## config.mk

```make
export PLATFORM = asap7
export DESIGN_NAME = router_port_receiver
export DESIGN_NICKNAME = d
export VERILOG_FILES = /design/src/rtl/router_port_receiver.sv
export SDC_FILE = /design/constraint.sdc
export NUM_CORES = 1
export LEC_CHECK = 0
export ABC_AREA = 1
export BUFFER_PORTS_ARGS = -buffer_cell BUFx2_ASAP7_75t_R
export CORE_AREA = 1 1 11 11.2
export CORNER = TC
export CTS_CLUSTER_DIAMETER = 40
export DETAILED_ROUTE_END_ITERATION = 6
export DIE_AREA = 0 0 12 12.2
export GPL_TIMING_DRIVEN = 0
export MAX_ROUTING_LAYER = M5
export PLACE_DENSITY = 0.77
export SYNTH_ARGS = -nofsm -noshare
export SYNTH_HDL_FRONTEND = slang
export SYNTH_SLANG_ARGS = --single-unit
```

## constraint.sdc

```tcl
# times in ps, capacitances in fF
create_clock -name clock -period 664 [get_ports clock]
set_input_delay 99.6 -clock clock [delete_from_list [all_inputs] [get_ports clock]]
set_output_delay 99.6 -clock clock [all_outputs]
set_load 10 [all_outputs]
```

## src/rtl/router_port_receiver.sv

```systemverilog
// Router output-port consumer: drains the FIFO of one router port, re-frames each
// packet as a strobed byte stream with SOP/EOP, and checks parity, address and stalls.
module router_port_receiver #(
   parameter logic [1:0]  PORT_ID = 2'd0,
   parameter int unsigned TIMEOUT = 16
) (
   input  logic        clock,
   input  logic        resetn,
   input  logic        valid_out,
   input  logic [7:0]  data_out,
   output logic        read_enb,
   output logic [7:0]  pkt_byte,
   output logic        byte_valid,
   output logic        sop,
   output logic        eop,
   output logic [5:0]  pkt_len,
   output logic        pkt_done,
   output logic        parity_err,
   output logic        addr_err,
   output logic        timeout_err,
   output logic [15:0] pkt_count
);

   // Abort is decided one cycle early so pkt_done lands in the TIMEOUT-th stalled cycle.
   localparam logic [7:0] StallLast = 8'(TIMEOUT - 2);

   typedef enum logic [2:0] {StIdle, StHdr, StPayload, StParity, StDone} state_e;

   state_e      state_q, state_d;
   logic        rd_pend_q, rd_pend_d;
   logic [7:0]  stall_q, stall_d;
   logic [5:0]  cnt_q, cnt_d;
   logic [7:0]  par_q, par_d;
   logic [1:0]  addr_q, addr_d;
   logic [7:0]  byte_q, byte_d;
   logic        bv_q, bv_d;
   logic        sop_q, sop_d;
   logic        eop_q, eop_d;
   logic [5:0]  len_q, len_d;
   logic        done_q, done_d;
   logic        perr_q, perr_d;
   logic        aerr_q, aerr_d;
   logic        terr_q, terr_d;
   logic [15:0] count_q, count_d;

   logic        in_pkt;
   logic        hdr_take;

   assign read_enb = valid_out & resetn & (state_q != StDone);

   assign in_pkt = (state_q == StHdr) || (state_q == StPayload) || (state_q == StParity);
   // A read issued in the parity cycle returns the next header while in DONE.
   assign hdr_take = rd_pend_q && ((state_q == StHdr) || (state_q == StDone));

   // Next-state, byte framing, checking and stall-timer logic.
   always_comb begin
      state_d   = state_q;
      rd_pend_d = read_enb;
      stall_d   = 8'd0;
      cnt_d     = cnt_q;
      par_d     = par_q;
      addr_d    = addr_q;
      byte_d    = byte_q;
      bv_d      = 1'b0;
      sop_d     = 1'b0;
      eop_d     = 1'b0;
      len_d     = len_q;
      done_d    = 1'b0;
      perr_d    = perr_q;
      aerr_d    = aerr_q;
      terr_d    = terr_q;
      count_d   = count_q;

      unique case (state_q)
         StIdle: begin
            if (read_enb) state_d = StHdr;
         end
         StHdr: ;
         StPayload: begin
            if (rd_pend_q) begin
               par_d  = par_q ^ data_out;
               byte_d = data_out;
               bv_d   = 1'b1;
               eop_d  = (cnt_q == 6'd1);
               cnt_d  = cnt_q - 6'd1;
               if (cnt_q == 6'd1) state_d = StParity;
            end
         end
         StParity: begin
            if (rd_pend_q) begin
               perr_d  = (data_out != par_q);
               aerr_d  = (addr_q != PORT_ID);
               done_d  = 1'b1;
               state_d = StDone;
            end
         end
         StDone: begin
            if (!perr_q && !aerr_q && !terr_q) count_d = count_q + 16'd1;
            state_d = StIdle;
         end
         default: state_d = StIdle;
      endcase

      if (hdr_take) begin
         len_d   = data_out[7:2];
         addr_d  = data_out[1:0];
         par_d   = data_out;
         byte_d  = data_out;
         bv_d    = 1'b1;
         sop_d   = 1'b1;
         eop_d   = (data_out[7:2] == 6'd0);
         cnt_d   = data_out[7:2];
         perr_d  = 1'b0;
         aerr_d  = 1'b0;
         terr_d  = 1'b0;
         state_d = (data_out[7:2] == 6'd0) ? StParity : StPayload;
      end

      if (in_pkt && !valid_out && !rd_pend_q) begin
         if (stall_q == StallLast) begin
            terr_d    = 1'b1;
            done_d    = 1'b1;
            rd_pend_d = 1'b0;
            state_d   = StIdle;
         end else begin
            stall_d = stall_q + 8'd1;
         end
      end
   end

   // State and output registers with synchronous active-low reset.
   always_ff @(posedge clock) begin
      if (!resetn) begin
         state_q   <= StIdle;
         rd_pend_q <= 1'b0;
         stall_q   <= 8'd0;
         cnt_q     <= 6'd0;
         par_q     <= 8'd0;
         addr_q    <= 2'd0;
         byte_q    <= 8'd0;
         bv_q      <= 1'b0;
         sop_q     <= 1'b0;
         eop_q     <= 1'b0;
         len_q     <= 6'd0;
         done_q    <= 1'b0;
         perr_q    <= 1'b0;
         aerr_q    <= 1'b0;
         terr_q    <= 1'b0;
         count_q   <= 16'd0;
      end else begin
         state_q   <= state_d;
         rd_pend_q <= rd_pend_d;
         stall_q   <= stall_d;
         cnt_q     <= cnt_d;
         par_q     <= par_d;
         addr_q    <= addr_d;
         byte_q    <= byte_d;
         bv_q      <= bv_d;
         sop_q     <= sop_d;
         eop_q     <= eop_d;
         len_q     <= len_d;
         done_q    <= done_d;
         perr_q    <= perr_d;
         aerr_q    <= aerr_d;
         terr_q    <= terr_d;
         count_q   <= count_d;
      end
   end

   assign pkt_byte    = byte_q;
   assign byte_valid  = bv_q;
   assign sop         = sop_q;
   assign eop         = eop_q;
   assign pkt_len     = len_q;
   assign pkt_done    = done_q;
   assign parity_err  = perr_q;
   assign addr_err    = aerr_q;
   assign timeout_err = terr_q;
   assign pkt_count   = count_q;

endmodule

```

## asap7_excerpts/config.mk

```make
# Some lines of asap7/config.mk
# The design's config.mk overrides what is set with ?=.
export DONT_USE_CELLS          = *x1p*_ASAP7* *xp*_ASAP7*
export DONT_USE_CELLS          += SDF* ICG*
export PLACE_DENSITY ?= 0.60
export MIN_ROUTING_LAYER       ?= M2
export MIN_CLK_ROUTING_LAYER   ?= M4
export MAX_ROUTING_LAYER       ?= M7
```

## asap7_excerpts/tech.lef

```lef
# Some lines of asap7/lef/asap7_tech_1x_201209.lef
LAYER M2
  TYPE ROUTING ;
  DIRECTION HORIZONTAL ;
  WIDTH 0.018 ;
  PITCH 0.045 0.036 ;
END M2
LAYER M3
  TYPE ROUTING ;
  DIRECTION VERTICAL ;
  PITCH 0.036 ;
  WIDTH 0.018 ;
END M3
LAYER M4
  TYPE ROUTING ;
  DIRECTION HORIZONTAL ;
  PITCH 0.048 ;
  WIDTH 0.024 ;
END M4
LAYER M5
  TYPE ROUTING ;
  DIRECTION VERTICAL ;
  PITCH 0.048 ;
  WIDTH 0.024 ;
END M5
LAYER M6
  TYPE ROUTING ;
  DIRECTION HORIZONTAL ;
  PITCH 0.064 ;
  WIDTH 0.032 ;
END M6
LAYER M7
  TYPE ROUTING ;
  DIRECTION VERTICAL ;
  PITCH 0.064 ;
  WIDTH 0.032 ;
  TYPE ROUTING ;
  DIRECTION VERTICAL ;
END M7
# Some lines of asap7/lef/asap7sc7p5t_28_R_1x_220121a.lef
SITE asap7sc7p5t
  CLASS CORE ;
  SIZE 0.054 BY 0.270 ;
END asap7sc7p5t
```

## asap7_excerpts/setRC.tcl

```tcl
# Some lines of asap7/setRC.tcl
# kohm/um and fF/um, for estimates until the routed wires are extracted.
set_layer_rc -layer M2 -resistance 4.62311E-02 -capacitance 1.84542E-01
set_layer_rc -layer M3 -resistance 3.63251E-02 -capacitance 1.53955E-01
set_layer_rc -layer M4 -resistance 2.03083E-02 -capacitance 1.89434E-01
set_layer_rc -layer M5 -resistance 1.93005E-02 -capacitance 1.71593E-01
set_layer_rc -layer M6 -resistance 1.18619E-02 -capacitance 1.76146E-01
set_layer_rc -layer M7 -resistance 1.25311E-02 -capacitance 1.47030E-01
set_wire_rc -signal -resistance 3.23151E-02 -capacitance 1.73323E-01
set_wire_rc -clock -resistance 5.13971E-02 -capacitance 1.44549E-01
```

## asap7_excerpts/cells.lib

```liberty
/* Parts of the Liberty data used for synthesis and timing (excerpt, values as in the source).
   Cells: for some kinds of gate, the type with the most total area after synthesis. Some cells of
   the worst setup path after layout are included. Some of that path's arcs have their delay table,
   in full. The other tables are samples, cut to their first index points. All files have the units
   and conditions of the first. Everything else is left out. */
/* asap7/lib/NLDM/asap7sc7p5t_AO_RVT_TT_nldm_211120.lib.gz */
library (asap7sc7p5t_AO_RVT_TT_nldm_211120) {
  delay_model : table_lookup;
  capacitive_load_unit (1,ff);
  leakage_power_unit : "1pW";
  time_unit : "1ps";
  voltage_unit : "1V";
  nom_temperature : 25;
  nom_voltage : 0.7;
  operating_conditions (PVT_0P7V_25C) {
    process : 1;
    temperature : 25;
    voltage : 0.7;
  }
  cell (AOI21x1_ASAP7_75t_R) {
    area : 0.11664;
    leakage_power () {
      value : 126.959;
    }
    pin (Y) {
      direction : output;
      function : "(!A1 * !B) + (!A2 * !B)";
      max_capacitance : 23.04;
    }
    pin (A1) {
      direction : input;
      capacitance : 1.11252;
    }
    pin (A2) {
      direction : input;
      capacitance : 0.963289;
    }
    pin (B) {
      direction : input;
      capacitance : 1.13437;
    }
  }
}
/* asap7/lib/NLDM/asap7sc7p5t_INVBUF_RVT_TT_nldm_220122.lib.gz */
library (asap7sc7p5t_INVBUF_RVT_TT_nldm_211120) {
  lu_table_template (delay_template_7x7_x1) {
    variable_1 : input_net_transition;
    variable_2 : total_output_net_capacitance;
  }
  cell (INVx1_ASAP7_75t_R) {
    area : 0.04374;
    leakage_power () {
      value : 51.1588;
    }
    pin (Y) {
      direction : output;
      function : "!A";
      max_capacitance : 46.08;
      timing () {
        related_pin : "A";
        timing_sense : negative_unate;
        timing_type : combinational;
        cell_fall (delay_template_7x7_x1) {
          index_1 ("5, 10, 20, 40, 80, 160, 320");
          index_2 ("0.72, 1.44, 2.88, 5.76, 11.52, 23.04, 46.08");
          values ( \
            "6.00518, 8.39622, 13.0781, 22.4237, 41.1426, 78.379, 153.031", \
            "7.71302, 10.1596, 14.8368, 24.1492, 42.761, 80.0613, 154.617", \
            "10.1061, 13.3743, 18.4017, 27.697, 46.399, 83.5346, 158.105", \
            "13.269, 17.8226, 24.5832, 35.049, 53.655, 90.7296, 165.181", \
            "17.3575, 23.7179, 33.1966, 47.1425, 68.0362, 105.158, 179.514", \
            "22.5185, 31.2389, 44.3655, 63.7283, 92.1292, 134.491, 208.906", \
            "28.6074, 40.4989, 58.5851, 85.3283, 124.678, 182.428, 267.697" \
          );
        }
      }
    }
    pin (A) {
      direction : input;
      capacitance : 0.619928;
    }
  }
}
/* asap7/lib/NLDM/asap7sc7p5t_SEQ_RVT_TT_nldm_220123.lib */
library (asap7sc7p5t_SEQ_RVT_TT_nldm_220123) {
  lu_table_template (delay_template_7x7) {
    variable_1 : input_net_transition;
    variable_2 : total_output_net_capacitance;
  }
  power_lut_template (passive_power_template_7x1) {
    variable_1 : input_transition_time;
  }
  cell (DFFHQNx1_ASAP7_75t_R) {
    area : 0.2916;
    leakage_power () {
      value : 229.737;
    }
    pin (QN) {
      direction : output;
      function : "IQN";
      max_capacitance : 46.08;
      timing () {
        related_pin : "CLK";
        timing_sense : non_unate;
        timing_type : rising_edge;
        cell_rise (delay_template_7x7) {
          index_1 ("5, 10, 20, 40, 80, 160, 320");
          index_2 ("0.72, 1.44, 2.88, 5.76, 11.52, 23.04, 46.08");
          values ( \
            "46.8856, 51.7585, 59.6949, 73.0025, 96.6372, 142.289, 233.065", \
            "48.6113, 53.4897, 61.4278, 74.7336, 98.3684, 144.016, 234.801", \
            "51.8696, 56.7494, 64.6866, 77.9935, 101.628, 147.28, 238.056", \
            "57.2704, 62.1524, 70.0953, 83.3979, 107.046, 152.682, 243.462", \
            "64.7174, 69.5804, 77.5282, 90.8352, 114.478, 160.117, 250.894", \
            "74.8327, 79.7006, 87.6505, 100.964, 124.6, 170.263, 261.046", \
            "88.0252, 92.9301, 100.866, 114.184, 137.832, 183.475, 274.383" \
          );
        }
      }
    }
    pin (CLK) {
      direction : input;
      capacitance : 0.474736;
      internal_power () {
        when : "(!D * !QN)";
        fall_power (passive_power_template_7x1) {
          index_1 ("5, 10, 20");
          values ( \
            "0.573837, 0.570405, 0.564506" \
          );
        }
      }
    }
    pin (D) {
      direction : input;
      capacitance : 0.558822;
    }
    ff (IQN,IQNN) {
      clocked_on : "CLK";
      next_state : "!D";
    }
  }
}
/* asap7/lib/NLDM/asap7sc7p5t_SIMPLE_RVT_TT_nldm_211120.lib.gz */
library (asap7sc7p5t_SIMPLE_RVT_TT_nldm_211120) {
  cell (NOR2x1_ASAP7_75t_R) {
    area : 0.08748;
    leakage_power () {
      value : 82.0628;
    }
    pin (Y) {
      direction : output;
      function : "(!A * !B)";
      max_capacitance : 46.08;
    }
    pin (A) {
      direction : input;
      capacitance : 1.00136;
    }
    pin (B) {
      direction : input;
      capacitance : 1.01718;
    }
  }
}
```

# Word-level counts from Yosys, hierarchy flattened
# Index checks and enable logic that the tools add are counted.
[op_classes] add_sub_neg=3 eq_ne=8 n_mux=33 n_bitwise=5 n_reduce_logical=23
[ops] operator="8-bit two-way mux" n=6
[ops] operator="3-bit two-way mux" n=7
[ops] operator="6-bit two-way mux" n=3
[ops] operator="16-bit by 1-bit adder with 16-bit output (second input constant)" n=1
[ops] operator="1-bit two-way mux" n=16
[ops] operator="3-bit one-hot mux with 4 select lines" n=1
[ops] operator="8-bit by 1-bit adder with 8-bit output (second input constant)" n=1
[ops] operator="8-bit by 4-bit equality test with 1-bit output (second input constant)" n=1
[ops] operator="8-bit != test" n=1
[ops] operator="8-bit XOR" n=1
[ops] operator="3-bit by 2-bit equality test with 1-bit output (second input constant)" n=2
[ops] operator="6-bit by 1-bit equality test with 1-bit output (second input constant)" n=1
[ops] operator="6-bit logical NOT" n=1
[ops] operator="2-bit AND reduction" n=3
[ops] operator="2-bit nonzero test" n=3
[ops] operator="6-bit by 1-bit subtractor with 6-bit output (second input constant)" n=1
[ops] operator="1-bit logical AND" n=5
[ops] operator="1-bit logical NOT" n=5
[ops] operator="3-bit by 1-bit equality test with 1-bit output (second input constant)" n=1
[ops] operator="3-bit equality test (second input constant)" n=1
[ops] operator="3-bit logical NOT" n=1
[ops] operator="1-bit logical OR" n=3
[ops] operator="3-bit != test (second input constant)" n=1
[ops] operator="3-bit OR reduction" n=1
[ops] operator="other kinds (3)" n=5
[word_totals] register_bits=65 input_bits=11 output_inout_bits=38 word_cells=88

# Logic depth before layout (Yosys ltp)
[logic_depth] ltp_word=7 ltp_mapped=9 ltp_nobuf=8

# Worst setup path after synthesis
# OpenSTA, ideal clock, no wires.
[synth_timing] path_kind="in2out" from="in resetn" to="out read_enb" arrival_time_ps=230.1 t_required_ps=564.4 slack_ps=334.3 stages=3 path_buffers=2 cell_sequence="BUFx2 > BUFx2 > AND3x1"
[synth_between] elab_chain_cells=2
[synth_rtl] item="start: declaration" line="8" source="input logic resetn,"
[synth_rtl] item="1-bit AND (2 in series)" line="49" source="assign read_enb = valid_out & resetn & (state_q != StDone);"
[synth_rtl] item="end: declaration" line="11" source="output logic read_enb,"
# No other way between the ends.

# Final worst setup path
[layout_timing] from="reg state_q[2]" to="out read_enb"
[layout_between] elab_chain_cells=2
[layout_rtl] item="start: declaration" line="29" source="state_e state_q, state_d;"
[layout_rtl] item="start signal: assignment" line="134" source="state_q <= StIdle;"
[layout_rtl] item="start signal: assignment" line="151" source="state_q <= state_d;"
[layout_rtl] item="3-bit != test" line="49"
[layout_rtl] item="1-bit AND" line="49"
# No other way between the ends.

# Cells and area after synthesis, for the excerpt's cell types
[synth_cells_by_type] cell="DFFHQNx1" n=65 total_area_um2=18.954
[synth_cells_by_type] cell="NOR2x1" n=40 total_area_um2=3.499
[synth_cells_by_type] cell="AOI21x1" n=26 total_area_um2=3.033
[synth_cells_by_type] cell="INVx1" n=69 total_area_um2=3.018
[synth_cells_by_type] cell="types not in the excerpt (26)" n=186 total_area_um2=19.727
[synth_cells_by_type] cell="all cells" n=386 total_area_um2=48.231

# Cell delays on the worst setup path of the routed design
# Loads are pin plus wire capacitance. Wire resistance can move a delay away from a plain table lookup.
[layout_launch] path_kind="reg2out" launch_clk_at_ps=62.5
[layout_path_arcs] cell="DFFHQNx1" arc="CLK to QN" edge_in_out="rise to rise" input_wire_delay_ps=0.0 input_transition_ps=35.4 fanout=6 load_fF=4.90 arc_delay_ps=77.9
[layout_path_arcs] cell="INVx1" arc="A to Y" edge_in_out="rise to fall" input_wire_delay_ps=0.3 input_transition_ps=55.9 fanout=3 load_fF=3.06 arc_delay_ps=28.7
[layout_path_arcs] cell="NAND3x1" arc="A to Y" edge_in_out="fall to rise" input_wire_delay_ps=0.2 input_transition_ps=33.4 fanout=3 load_fF=3.65 arc_delay_ps=31.9
[layout_path_arcs] cell="AND3x1" arc="A to Y" edge_in_out="rise to rise" input_wire_delay_ps=0.3 input_transition_ps=45.0 fanout=1 load_fF=0.71 arc_delay_ps=31.7
[layout_path_arcs] cell="BUFx2" arc="A to Y" edge_in_out="rise to rise" input_wire_delay_ps=0.1 input_transition_ps=13.4 fanout=1 load_fF=10.29 arc_delay_ps=37.6
[layout_path_end] arrival_time_ps=272.7 t_required_ps=564.4 slack_ps=291.7

==> results list <==
- Outcome: finished clean
* WL M4: 41 um
* Global-route wire length before repair: 1434 um
* Synth top area share: 0.3930
- The die covers 146.4 um2.
- Vias in the first global route: 3177
- Broken down by cell family, the worst path's largest delay share belongs to flip-flops.
- Setup slack of the worst register-to-register path: 362 ps
- When the netlist entered floorplanning its net count stood at 397.
- TritonCTS clock tree: built
- After filler insertion, the fill cell instance count of the layout stands at 531.
- Starting utilization of the core area: 0.4859
- In this design, the stage delay of the slowest critical-path cell is 78 ps.
- Global routing finished with a remaining overflow of 0.
- Placer Congestion: 0.5497
- Critical R2R Capture: par_q[2]
* # DRC: 0
- Final number of max-transition violations: 0
- In this run the power density over the cells is 4190 nW/um2.
* Post-DR wirelength/cell: 1.599 um
- A synthesized cell averages 0.1250 um2.
* Depth of the most critical reg-to-reg path: 6
* Number of warning messages in the yosys log: 1
- Across the routed clock network, the largest skew measured is 6.135 ps.
* Post-cts sizing count: 0
* Biggest fanout along the worst timing path: 6
- Max cap viols: 0
* Via Count: 3181
- Final period utilization: 0.5608
- List of cells traversed by the critical path: INVx1 > NAND3x1 > AND3x1 > BUFx2
- Synth unique cells: 30
* Startpoint of the lowest-slack hold path: valid_out
* Most used standard cell by instance count after synthesis: INVx1_ASAP7_75t_R
- Entering global routing, the biggest net connects 12 pins.
- Hold Buf Count CTS: 0
- STA classifies the critical path startpoint as a flop.
* Post-CTS setup-driven buffer insertion count: 0
* Maximum clock insertion buffer count: 2
* Count of nets after finishing: 456
* Cell area after synthesis: 48.23 um2
- Signal arrival time at the worst endpoint: 273 ps
- Setup repair after global routing left no endpoint under its margin.
- At the end of the flow the core is filled with cells to 0.5618.
- Root Driver: BUFx2_ASAP7_75t_R
- The worst hold path was traced through 2 stages.
* 1st-iter DRT viols: 80
- Relative area change from synthesis to final layout: 15.63%
- X dimension of the die: 12 um
* Number of I/O port buffers: 48
- GR Util All Layers: 0.09611
* Share of final-layout standard cells stronger than drive strength 1: 0.3067
- Count of state elements after synthesis: 65
- In this run the critical register-to-register path is launched from state_q[2].
* Detail Placement HPWL: 645.3 um
* Ranking of synthesized cells by area: DFFHQNx1_ASAP7_75t_R, NOR2x1_ASAP7_75t_R, AOI21x1_ASAP7_75t_R, INVx1_ASAP7_75t_R, NAND2x1_ASAP7_75t_R
- For this run, the register share of the synthesized area comes to 0.3930.
- I/O Pins: 49
* Antenna Diode Count: 0
- Placement-stage cell area: 53.89 um2
- For hold timing, the worst endpoint is rd_pend_q.
* Worst Setup End Kind: output pin
* Finish-stage setup viols: 0
- After clock tree synthesis, the clock-pin slew on the worst setup and hold paths is 35 ps.
* Die span in y: 12.20 um
- Core outline area: 99.26 um2
- Number of search-and-repair iterations in the first detailed-routing pass: 3
- The number of clock buffers added by TritonCTS is 9.
* Peak supply drop: 1.468 mV
* Final critical delay including setup and external delays: 372.3 ps
- Slowest cell on the critical path: DFFHQNx1_ASAP7_75t_R
- The floorplan has 37 rows.
- M3 WL: 414 um
- H-tree depth: 3
* Maximum clock frequency: 2.686 GHz
* Worst Path Buf+Inv: 2
* Post-route antenna net violation count: 0
- Share of flip-flops with an asynchronous set or reset: 0
- Worst min-delay path category: in2reg
- At the pin with the least slew margin, the transition time is 85.58 ps.
* Clock Sinks: 65
- Most instantiated flip-flop cell in the synthesis netlist: DFFHQNx1_ASAP7_75t_R
- Total wire length after detailed routing: 838 um
- Final TNS setup: 0 ps
- The finished cells cover 55.77 um2.
- The largest total area in the synthesized netlist belongs to DFFHQNx1_ASAP7_75t_R.
- STA puts the critical path data required time at 564 ps.
* Number of endpoints with negative hold slack in the final report: 0
* Number of cells produced by synthesis: 386
* Normalized max-slew margin: 0.7326
- Area taken by flip-flops and latches: 18.95 um2
* Total area of multi-input combinational cells: 25.09 um2
- Summed over all cells, the static leakage comes to 51.30 nW.
* Most used standard cells in the synthesized netlist: INVx1_ASAP7_75t_R, DFFHQNx1_ASAP7_75t_R, NOR2x1_ASAP7_75t_R
- Detailed-routing wirelength on M2: 350 um
- Detailed-route vias per instance: 6.071
- Source-to-sink clock delay at the later pin of the worst-skew pair: 63 ps
- CP Class: reg2out
## worst reg2reg max path, stage by stage, from the launching register on
cell and delay [ps]:
DFFHQNx1_ASAP7_75t_R 78, AOI211x1_ASAP7_75t_R 60, NAND2x2_ASAP7_75t_R 43, INVx3_ASAP7_75t_R 24, BUFx3_ASAP7_75t_R 36, OR3x1_ASAP7_75t_R 34, AOI21x1_ASAP7_75t_R 12
## metal layers
layer,share of wire,vias to the layer above,track usage
M2,0.42,1676,0.1698
M1,-,1343,-
M7,0,-,-
M4,0.049,37,0.01791
M5,0.037,0,0.02417
M3,0.49,125,0.1478
M6,0,0,-
## logic make-up (layout without fill, tap and decap cells)
family | count (synthesis) | count (layout) | synth area share
simple gates | 148 | 148 | 0.2953
compound gates | 79 | 79 | 0.1850
xor+xnor | 12 | 12 | 0.03990
buf+inv | 82 | 146 | 0.08676
flops | 65 | 65 | 0.3930
## sequential cells by signal, summed over array words and instances, names as in the netlist, 2 cells and up
signal and cells:
pkt_count 16, pkt_byte 8, par_q 8, state_q 3, stall_q 8, cnt_q 6, pkt_len 6, addr_q 2
## power breakdown
group | switching (mW) | internal [mW] | leakage [nW] | total, mW
clock | 0.0428 | 0.0476 | 2.37 | 0.0905
combinational | 0.0146 | 0.00978 | 34.7 | 0.0244
sequential | 0.00126 | 0.118 | 14.3 | 0.119
total | 0.0587 | 0.175 | 51.3 | 0.234
## through the flow
stage | hold slack, ps | instances | worst slack, ps | power [mW]
6_report | 51.31 | 524 | 291.7 | 0.2337
5_1_grt | 45.25 | 524 | 276.5 | 0.2391
4_1_cts | 49.65 | 524 | 290.1 | 0.2348
3_5_place_dp | 53.86 | 508 | 300.8 | 0.1486
3_3_place_gp | 52.75 | 508 | 299.8 | 0.1483
2_1_floorplan | 51.43 | 386 | 334.3 | 0.1438
## area by class of cell
type / count / share of cell area
inverters: 71 / 0.05647
well taps: 74 / 0.03869
plain buffers: 11 / 0.01856
clock buffers: 14 / 0.03111
repair buffers: 48 / 0.06275
multi-input cells: 239 / 0.4499
clock inverters: 2 / 0.002614
flip-flops and latches: 65 / 0.3399
## worst max-delay path by stage
stage                     startpoint       end  depth (start not counted)
after global routing      state_q[2]  read_enb                          4
after detailed placement      resetn  read_enb                          5
after global placement        resetn  read_enb                          5
after floorplan               resetn  read_enb                          3
after CTS                 state_q[2]  read_enb                          4
final                     state_q[2]  read_enb                          4
## layout by cell type (no fill, tap or decap), types with 4 or more instances in the layout
master,count
INVx1_ASAP7_75t_R,69
DFFHQNx1_ASAP7_75t_R,65
BUFx2_ASAP7_75t_R,62
NOR2x1_ASAP7_75t_R,40
NAND2x1_ASAP7_75t_R,26
AOI21x1_ASAP7_75t_R,26
AND2x2_ASAP7_75t_R,24
AND3x1_ASAP7_75t_R,20
OA21x2_ASAP7_75t_R,15
OAI21x1_ASAP7_75t_R,13
AO21x1_ASAP7_75t_R,12
OR3x1_ASAP7_75t_R,12
AO22x1_ASAP7_75t_R,9
NOR3x1_ASAP7_75t_R,8
XOR2x2_ASAP7_75t_R,8
NAND3x1_ASAP7_75t_R,4
XNOR2x2_ASAP7_75t_R,4
Note: power is estimated with default switching activity, not from simulation.
